### src/rtl/io_out_buffer.sv
// Output byte FIFO between core and UART transmitter.
// Optional IO_OUT_WORD_EN: push all four out_data bytes per write.
module io_out_buffer #(
  parameter int DEPTH_LOG2 = 4
) (
  input  logic                  clk,
  input  logic                  rst,
  input  logic                  out_issued,
  input  logic [31:0]           out_data,
  output logic                  out_stall,
  output logic [7:0]            tx_data,
  output logic                  tx_valid,
  input  logic                  tx_ready,
  output logic [DEPTH_LOG2:0]   fifo_count
);

  localparam int DEPTH = 1 << DEPTH_LOG2;

`ifdef IO_OUT_WORD_EN
  localparam int N = 4;
`else
  localparam int N = 1;
  logic unused_hi;
  assign unused_hi = ^out_data[31:8];
`endif

  localparam logic [DEPTH_LOG2:0] DEPTH_C =
    {1'b1, {DEPTH_LOG2{1'b0}}};
  localparam logic [DEPTH_LOG2:0] N_C =
    (DEPTH_LOG2+1)'(N);

  logic [7:0]            mem [DEPTH];
  logic [DEPTH_LOG2-1:0] wr_ptr;
  logic [DEPTH_LOG2-1:0] rd_ptr;
  logic [DEPTH_LOG2:0]   count;
  logic [DEPTH_LOG2:0]   free;
  logic [DEPTH_LOG2:0]   count_nxt;
  logic                  push;
  logic                  pop;

  assign free       = DEPTH_C - count;
  assign out_stall  = out_issued && (free < N_C);
  assign push       = out_issued && !out_stall;
  assign tx_valid   = (count != '0);
  assign pop        = tx_valid && tx_ready;
  assign tx_data    = mem[rd_ptr];
  assign fifo_count = count;

  // Occupancy after this cycle's push and pop.
  always_comb begin
    count_nxt = count;
    if (push)
      count_nxt = count_nxt + N_C;
    if (pop)
      count_nxt = count_nxt - 1'b1;
  end

  // Storage write; a multi-byte push may wrap.
  always_ff @(posedge clk) begin
    if (push) begin
      for (int i = 0; i < N; i++)
        mem[wr_ptr + DEPTH_LOG2'(i)] <=
          out_data[8*i +: 8];
    end
  end

  // Pointers and occupancy.
  always_ff @(posedge clk) begin
    if (rst) begin
      wr_ptr <= '0;
      rd_ptr <= '0;
      count  <= '0;
    end else begin
      if (push)
        wr_ptr <= wr_ptr + DEPTH_LOG2'(N);
      if (pop)
        rd_ptr <= rd_ptr + 1'b1;
      count <= count_nxt;
    end
  end

endmodule

### config.mk
export PLATFORM = asap7
export DESIGN_NAME = io_out_buffer
export DESIGN_NICKNAME = d
export VERILOG_FILES = /design/src/rtl/io_out_buffer.sv
export SDC_FILE = /design/constraint.sdc
export NUM_CORES = 1
export LEC_CHECK = 0
export ABC_AREA = 1
export BUFFER_PORTS_ARGS = -buffer_cell BUFx2_ASAP7_75t_R
export CAP_MARGIN = 0
export CORE_ASPECT_RATIO = 0.7
export CORE_MARGIN = 2
export CORE_UTILIZATION = 54
export CORNER = TC
export DETAILED_ROUTE_END_ITERATION = 8
export PLACE_DENSITY_LB_ADDON = 0.25
export SYNTH_ARGS = -nofsm -noshare
export SYNTH_HDL_FRONTEND = slang
export SYNTH_SLANG_ARGS = --single-unit
### constraint.sdc
# times in ps, capacitances in fF
create_clock -name clk -period 330 [get_ports clk]
set_clock_uncertainty 20 [all_clocks]
set_input_delay 49.5 -clock clk [delete_from_list [all_inputs] [get_ports clk]]
set_output_delay 49.5 -clock clk [all_outputs]
set_load 1 [all_outputs]
==> results.yml, run 1 <==
status:
  status: "complete, but fails checks"
  violations: "setup timing"
timing:
  max_freq_ghz: 2.46
  worst-slew-pin-transition_ps: 139
  fin_crit_sh_pct: 123
  slew_viol_final: 0
  setup_violations: 8
  worst_slack_ps: -75.8
  finalCriticalPeriod_ps: 406
  hold_slack_ps: 0.0483
  rsz0062_at_grt: "true"
  slew_headroom_pct: 56.6
  hold_viol: 0
power_and_ir_drop:
  leakage_uw: 0.113
  ir_drop_v: 0.00924
  total_power_uw: 2070
  cellPowerDensity_nw_per_um2: 18700
layout:
  fin_nets: 828
  area_growth_pct: 10.7
  multiInputGateArea_um2: 51.7
  final_util_pct: 61.8
  drive_above_1_share_pct: 34.8
  seq_area_um2: 42.3
  nFillCells: 904
  final_area_um2: 111
  antenna_cells: 0
  instances_no_fill: 887
logic_synthesis:
  synth_cells: 749
  synth-seq-cells: 145
  synth_comb_area_leader: "compound AO/OA/AOI/OAI gates"
  synth_xor_area_share_pct: 0.482
  synth_compound_area_share_pct: 31.4
  synthSimpleGateAreaFrac_pct: 19.7
  yosysTopAreaCell: "DFFHQNx1"
  synthFlopType: "DFFHQNx1"
  syn_avg_cell_area_um2: 0.133
  synthTopCellsByArea: "DFFHQNx1 (42%), AO21x1 (14%), OA21x2 (14%), NAND2x1 (12%), NAND2x2 (2.8%)"
  synthAdderAreaFrac_pct: 0
  synth_top_area_share_pct: 42.4
  ys_types: 24
  synth_area_um2: 99.8
  async_flop_share_pct: 0
  yosysSeqAreaShare_pct: 42.4
  syn-num-nets: 785
  synth_warnings: 1
critical_path:
  reg2reg_depth: 7
  regToRegStartpoint: "fifo_count[2]"
  r2r_slack_ps: 8
  rr_endpoint: "mem[1][4]"
  path_max_fanout: 8
  start_kind: "flip-flop"
  crit_path_end: "tx_data[5]"
  arrival_ps: 336
  cp.required_ps: 261
  setup.worst_path.end_class: "output port"
  path_class: "reg -> out"
clock_network:
  clock_sinks: 145
  clkLatencyLatePin_ps: 87
  htree_levels: 4
  clk_pin_slew_ps: 17
  ctsRootBufferMaster: "BUFx4"
  cts_tree: "done"
  cts_buffers: 17
  clockBufferDepth: 2
global_routing:
  grt_pass1_wl_mm: 3.18
  grt-ovfl-total: 0
  grt_util_all_layers_pct: 8.06
  grt_max_degree: 33
  grt_pass1_vias: 6081
floorplan:
  die_x_um: 20.2
  core.rowCount: 41
  die_area_um2: 311
  core_area_um2: 179
  io-pin-count: 51
  initial_utilization_pct: 55.8
  die_h_um: 15.4
drt:
  wl_per_cell_um: 2.40
  m3_wirelength_um: 968
  drt_iter0_drc: 116
  drc: 0
  route.m4.wl_um: 234
  routed_wl_mm: 2.13
  drt_first_pass_iters: 4
  postRouteAntennaNets: 0
  wl_m2_um: 878
  vias: 6872
  viasPerCell: 7.75
placed_design:
  hpwl_mm: 1.30
  dp_cells: 825
  placed_cell_area_um2: 101
  routabilityCongestion: 0.564
  port_buffers: 26
hold_path:
  holdCritStartpoint: "tx_ready"
  hold_class: "in -> reg"
run:
  maxCapViolations: 0
==> state kept, by name (all words and copies together), names as in the netlist, named ones only <==
signal,count
wr_ptr,4
rd_ptr,4
fifo_count,5
mem,128
==> power breakdown <==
part / internal [uW] / total (uW) / switching (uW)
logic: 434 / 815 / 380
clock network: 302 / 508 / 206
registers: 681 / 748 / 66.5
==> cell usage after synthesis, types with 2 or more instances <==
library cell  count
AND2x2           11
AND3x1            8
AND3x4            4
AO21x1          161
AOI21x1           9
BUFx2            31
BUFx6f           16
DFFHQNx1        145
INVx1            24
NAND2x1         139
NAND2x2          19
NAND3x1           2
NOR2x1           12
NOR3x1            3
OA21x2          137
OAI21x1          17
OR3x1             2
XOR2x2            3
==> worst max-delay path, cell delays in order (launching register included) <==
cell and delay [ps]:
DFFHQNx2 66, INVx4 22, BUFx12f 25, BUFx12f 19, AO21x1 21, AO21x1 22, AO21x1 21, OA21x2 18
OAI21x1 13, BUFx3 20
==> worst min path at each step <==
stage | slack (ps) | end | cells after the start
3_3_place_gp | 44 | mem[15][4] | 2
4_1_cts | 0.3 | fifo_count[1] | 6
6_report | 0.05 | fifo_count[1] | 6
2_1_floorplan | 40 | mem[0][7] | 1
5_1_grt | 4 | fifo_count[1] | 6
3_5_place_dp | 45 | mem[15][4] | 2
==> logic make-up after synthesis <==
family / after synthesis
flip-flops: 145
AO/OA/AOI/OAI: 325
buffers and inverters: 74
XOR/XNOR: 3
AND/OR/NAND/NOR: 202
==> area by class of cell <==
class	instances	area share, %
Multi-Input combinational cell	533	46.8
Timing Repair Buffer	70	6.91
Clock buffer	26	4.37
Tap cell	82	2.16
Inverter	25	1.06
Clock inverter	6	0.422
Sequential cell	145	38.3
==> stage by stage <==
stage | worst slack (ps) | setup TNS (ps)
after floorplan | 6.63 | 0
after global placement | 10.1 | 0
after detailed placement | 10.4 | 0
after CTS | -73.5 | -578
after global routing | -86.1 | -678
final | -75.8 | -589
==> layer usage <==
metal  vias to the layer above  GRT usage (%)  part of all wire [%]
M7                           -          0.244                  0.33
M6                           2              0                     0
M5                           2           1.90                   1.9
M4                          43           2.19                    11
M3                         407           15.4                    45
M2                        3797           19.6                    41
M1                        2621              -                     -
==> cells in the final DEF, fill, tap and decap left out, types with 2 or more instances in the layout <==
master and n:
AND2x2 11, AND3x1 8, AND3x4 4, AO21x1 161, AOI21x1 9, BUFx10 18
BUFx12f 7, BUFx2 31, BUFx3 20, BUFx4 2, BUFx4f 6, BUFx6f 11
DFFHQNx1 144, INVx1 23, INVx3 6, NAND2x1 142, NAND2x2 19, NAND3x1 2
NOR2x1 12, NOR3x1 3, OA21x2 137, OAI21x1 17, OR3x1 2, XOR2x2 3
==> timing repair <==
item	in CTS	in global routing
pin swaps	6	6
cloned	5	4
setup buffers	8	2
hold endpoints to repair	139	0
hold buffers	11	0
endpoints found under the setup margin	8	24
gates resized for setup	29	6
No activity file was read; power rests on OpenSTA's default activity.
==> run 2: changes to the inputs <==
--- a/config.mk
+++ b/config.mk
@@ -10,9 +10,10 @@
 export CAP_MARGIN = 0
 export CORE_ASPECT_RATIO = 0.7
 export CORE_MARGIN = 2
-export CORE_UTILIZATION = 54
+export CORE_UTILIZATION = 30
 export CORNER = TC
 export DETAILED_ROUTE_END_ITERATION = 8
+export GPL_TIMING_DRIVEN = 0
 export PLACE_DENSITY_LB_ADDON = 0.25
 export SYNTH_ARGS = -nofsm -noshare
 export SYNTH_HDL_FRONTEND = slang
==> results.yml, run 2 (same netlist as run 1, synthesis figures left out) <==
placed_design:
  dp_cells: 884
  hpwl_mm: 1.78
  routabilityCongestion: 0.563
  preCtsSetupSlack_ps: -30.1
  port_buffers: 25
critical_path:
  path_class: "reg -> out"
  setup.worst_path.end_class: "output port"
  cp.required_ps: 261
  path_max_fanout: 6
  regToRegStartpoint: "fifo_count[3]"
  start_kind: "flip-flop"
  rr_endpoint: "mem[14][6]"
  reg2reg_depth: 9
  arrival_ps: 341
  r2r_slack_ps: 10
layout:
  final_common_cell: "AO21x1"
  final_util_pct: 36.7
  drive_above_1_share_pct: 39.7
  regMostFlops: "mem"
  mostFrequentLayoutCells: "AO21x1 (160), DFFHQNx1 (144), NAND2x1 (139)"
  fin_nets: 884
  instances_no_fill: 971
  antenna_cells: 0
  area_growth_pct: 18.4
  largest_reg_flops: 128
timing:
  fin_crit_sh_pct: 124
  slew_headroom_pct: 64.5
  hold_slack_ps: 2.94
  setup_violations: 8
  finalCriticalPeriod_ps: 410
  hold_viol: 0
  max_freq_ghz: 2.44
  rsz0062_at_grt: "true"
  slew_viol_final: 0
  worst-slew-pin-transition_ps: 114
  worst_slack_ps: -80.1
drt:
  top_layer_used: "M5"
  drc: 0
  viasPerCell: 7.43
  route.m4.wl_um: 182
  routed_wl_mm: 2.51
  wl_per_cell_um: 2.58
  drt_iter0_drc: 114
  postRouteAntennaNets: 0
  m3_wirelength_mm: 1.01
  wl_m2_mm: 1.27
  vias: 7213
  drt_first_pass_iters: 4
power_and_ir_drop:
  p_clk_share_pct: 31.6
  ir_drop_v: 0.00766
  p_sw_share_pct: 30.8
  pwr-share-comb_pct: 35.5
  cellPowerDensity_nw_per_um2: 19200
  leakage_uw: 0.127
  internal_power_uw: 1570
  p_switching_uw: 700
  seq_power_share_pct: 32.9
hold_path:
  hold_end: "mem[5][7]"
  holdCritStartpoint: "out_data[7]"
  hold_class: "in -> reg"
  hold_depth: 3
clock_network:
  cts_buffers: 17
  clk_pin_slew_ps: 13
  clock_sinks: 145
  htree_levels: 4
  clockBufferDepth: 2
  cts_tree: "done"
  clkLatencyLatePin_ps: 78
  ctsRootBufferMaster: "BUFx8"
global_routing:
  grt_pass1_vias: 5881
  grt_pass1_wl_mm: 3.60
  grt_util_all_layers_pct: 5.99
  grt-ovfl-total: 0
  grt_max_degree: 17
floorplan:
  core.rowCount: 55
  die_h_um: 19.3
  core_area_um2: 322
  io-pin-count: 51
  initial_utilization_pct: 31.0
  die_area_um2: 497
  die_x_um: 25.8
run:
  maxCapViolations: 0
status:
  violations: "setup timing"
  status: "complete, but fails checks"
-- run 2: final cells by class --
type	instances	area, um2
tap	110	3.21
buffer	46	5.22
fill	1513	204
timing repair buffer	83	6.94
inverter	25	1.20
clock buffer	29	7.57
multi-input combinational	530	51.5
sequential	145	42.3
clock inverter	3	0.262
-- run 2: stage by stage --
stage / total power (uW) / setup TNS (ps) / area [um2]
after floorplan: 1350 / 0 / 99.8
after global placement: 1500 / -856 / 105
after detailed placement: 1500 / -813 / 105
after CTS: 2270 / -623 / 115
after global routing: 2340 / -699 / 118
final: 2270 / -622 / 118
-- run 2: worst max-delay path by stage --
stage,from,endpoint,depth (start not counted)
3_5_place_dp,flip-flop,tx_data[2],8
5_1_grt,flip-flop,tx_data[6],7
6_report,flip-flop,tx_data[1],9
2_1_floorplan,fifo_count[0],mem[15][6],8
3_3_place_gp,flip-flop,tx_data[5],8
4_1_cts,flip-flop,tx_data[1],9
-- run 2: timing repair --
| action | 4_1_cts | 5_1_grt |
|---|---|---|
| setup buffers | 10 | 33 |
| gates resized for setup | 42 | 3 |
| gates cloned | 1 | 1 |
| hold endpoints to repair | 58 | 0 |
| hold buffers | 13 | 0 |
| endpoints found under the setup margin | 107 | 34 |
| pin swaps | 2 | 14 |
-- run 2: critical path, stage by stage (launching register included) --
cell	delay, ps
DFFHQNx1	68
INVx3	25
BUFx6f	26
BUFx6f	17
AO21x1	20
AO21x1	22
AND2x2	19
OA21x2	24
OAI21x1	15
BUFx3	23
-- run 2: power by group through the flow --
stage / Clock (uW) / Sequential [uW] / Combinational, uW
after global placement: 0 / 761 / 738
after global routing: 742 / 752 / 842
after floorplan: 0 / 754 / 593
after detailed placement: 0 / 760 / 738
after CTS: 723 / 748 / 799
final: 719 / 747 / 807
-- run 2: layer usage --
layer / global-route usage [%] / vias up
M3: 9.55 / 334
M4: 1.70 / 43
M5: 1.24 / 0
M2: 16.9 / 4106
M7: 0 / -
M1: - / 2730
M6: 0 / 0
==> run 3: changes to the inputs <==
--- a/config.mk
+++ b/config.mk
@@ -8,6 +8,8 @@
 export ABC_AREA = 1
 export BUFFER_PORTS_ARGS = -buffer_cell BUFx2_ASAP7_75t_R
 export CAP_MARGIN = 0
+export CELL_PAD_IN_SITES_DETAIL_PLACEMENT = 1
+export CELL_PAD_IN_SITES_GLOBAL_PLACEMENT = 2
 export CORE_ASPECT_RATIO = 0.7
 export CORE_MARGIN = 2
 export CORE_UTILIZATION = 30
==> results.yml, run 3 (same netlist as run 1, synthesis figures left out) <==
status:
  status: "complete, but fails checks"
  violations: "setup timing"
clock_network:
  clk_pin_slew_ps: 13
  cts_tree: "done"
  clkLatencyLatePin_ps: 79
  clockBufferDepth: 2
  ctsRootBufferMaster: "BUFx8"
  htree_levels: 4
  cts_buffers: 17
  clock_sinks: 145
timing:
  worst_slack_ps: -83.7
  slew_headroom_pct: 60.7
  max_freq_ghz: 2.42
  worst-slew-pin-transition_ps: 126
  slew_viol_final: 0
  rsz0062_at_grt: "true"
  fin_crit_sh_pct: 125
  hold_viol: 0
  setup_violations: 8
  finalCriticalPeriod_ps: 414
critical_path:
  path_buf_inv: 3
  rr_endpoint: "mem[9][5]"
  arrival_ps: 344
  cp.required_ps: 261
  r2r_slack_ps: 9
  cp_cell_sequence: "INVx2 -> BUFx2 -> AO21x1 -> AO21x1 -> OAI21x1 -> BUFx3"
  path_max_fanout: 10
  reg2reg_depth: 9
  setup.worst_path.end_class: "output port"
  cp_top_family: "buffers and inverters"
  cp_common_cell: "AO21x1"
  crit_cells: 6
  regToRegStartpoint: "fifo_count[3]"
  slowest_stage: "DFFHQNx2"
  start_kind: "flip-flop"
  slowest_delay_ps: 81
  path_class: "reg -> out"
  crit_path_end: "tx_data[5]"
power_and_ir_drop:
  ir_drop_v: 0.00813
  total_power_uw: 2280
  cellPowerDensity_nw_per_um2: 19200
  leakage_uw: 0.130
floorplan:
  die_h_um: 19.3
  initial_utilization_pct: 31.0
  io-pin-count: 51
  die_area_um2: 497
  core.rowCount: 55
  core_area_um2: 322
  die_x_um: 25.8
drt:
  drc: 0
  vias: 7239
  routed_wl_mm: 2.80
  wl_per_cell_um: 2.87
  postRouteAntennaNets: 0
  viasPerCell: 7.42
  drt_first_pass_iters: 3
  drt_iter0_drc: 133
layout:
  multiInputGateArea_um2: 51.5
  regMostFlops: "mem"
  drive_above_1_share_pct: 40.5
  area_growth_pct: 19.4
  final_common_cell: "AO21x1"
  seq_area_um2: 42.3
  fin_nets: 890
  antenna_cells: 0
  final_area_um2: 119
  final_util_pct: 37.0
  largest_reg_flops: 128
  nFillCells: 1818
  mostFrequentLayoutCells: "AO21x1 (158), DFFHQNx1 (142), NAND2x1 (139)"
global_routing:
  grt-ovfl-total: 0
  grt_pass1_vias: 6690
  grt_pass1_wl_mm: 4.07
  grt_max_degree: 17
  grt_util_all_layers_pct: 6.80
placed_design:
  routabilityCongestion: 0.562
  preCtsSetupSlack_ps: -38.6
  port_buffers: 25
  placed_cell_area_um2: 105
  hpwl_mm: 1.99
hold_path:
  hold_class: "in -> reg"
  holdCritStartpoint: "out_data[3]"
run:
  maxCapViolations: 0
## run 3: cell types whose count changed in the layout (fill, tap and decap cells not counted), moves of 2 or more
| cell | before | now |
|---|---|---|
| AO21x1 | 160 | 158 |
| AO21x2 | 1 | 3 |
| BUFx10 | 3 | 5 |
| BUFx3 | 52 | 47 |
| BUFx4f | 9 | 4 |
| BUFx6f | 23 | 33 |
| DFFHQNx1 | 144 | 142 |
| DFFHQNx2 | 1 | 3 |
| INVx5 | 0 | 2 |
## run 3: cell type report
class	count	share of cell area, %
multi-input combinational	530	43.2
buffer	49	5.01
sequential	145	35.5
inverter	25	1.03
clock buffer	26	5.94
timing repair buffer	86	6.24
clock inverter	5	0.330
tap	110	2.69
## run 3: where the power goes
part / switching [uW] / total, uW / internal, uW / leakage, uW
Clock: 239 / 694 / 455 / 0.0115
Combinational: 413 / 842 / 429 / 0.0869
Sequential: 64.4 / 749 / 684 / 0.0317
Total: 716 / 2280 / 1570 / 0.130
## run 3: timing repair
item                                   in CTS  in global routing
setup buffers                              15                 29
hold buffers                               16                  0
pin swaps                                   5                 11
setup endpoints to repair                 133                 24
gates resized for setup                    64                  4
cloned                                      2                  0
endpoints found under the hold margin      53                  0
## run 3: how the worst min path moves through the flow
stage                end  slack, ps  depth (start not counted)
3_3_place_gp   mem[3][3]         45                          2
6_report       mem[8][3]          3                          3
3_5_place_dp   mem[3][1]         45                          2
2_1_floorplan  mem[0][7]         40                          1
4_1_cts        mem[5][6]        0.3                          3
5_1_grt        mem[3][1]          1                          3
## run 3: worst reg2reg max path: stages, from the launching register on
cell	delay (ps)
DFFHQNx1	52
BUFx6f	25
NAND2x2	16
NOR2x2	18
AOI21x1	33
AND3x4	47
NAND2x2	26
BUFx6f	32
NAND2x1	13
OA21x2	23
## run 3: per-stage QoR
stage               hold WS, ps  cells  TNS [ps]
floorplan                  40.3    749         0
global placement           44.5    884      -813
detailed placement         44.6    884     -1110
CTS                       0.292    947      -609
global route               1.30    976      -692
finish                     3.19    976      -604
## run 3: routing by layer
metal	wire length, um	global-route usage (%)	up-vias
M7	0	0	-
M6	0	0	0
M5	48	1.23	0
M4	226	2.61	33
M3	1200	12.1	312
M2	1320	17.3	4153
M1	-	-	2741
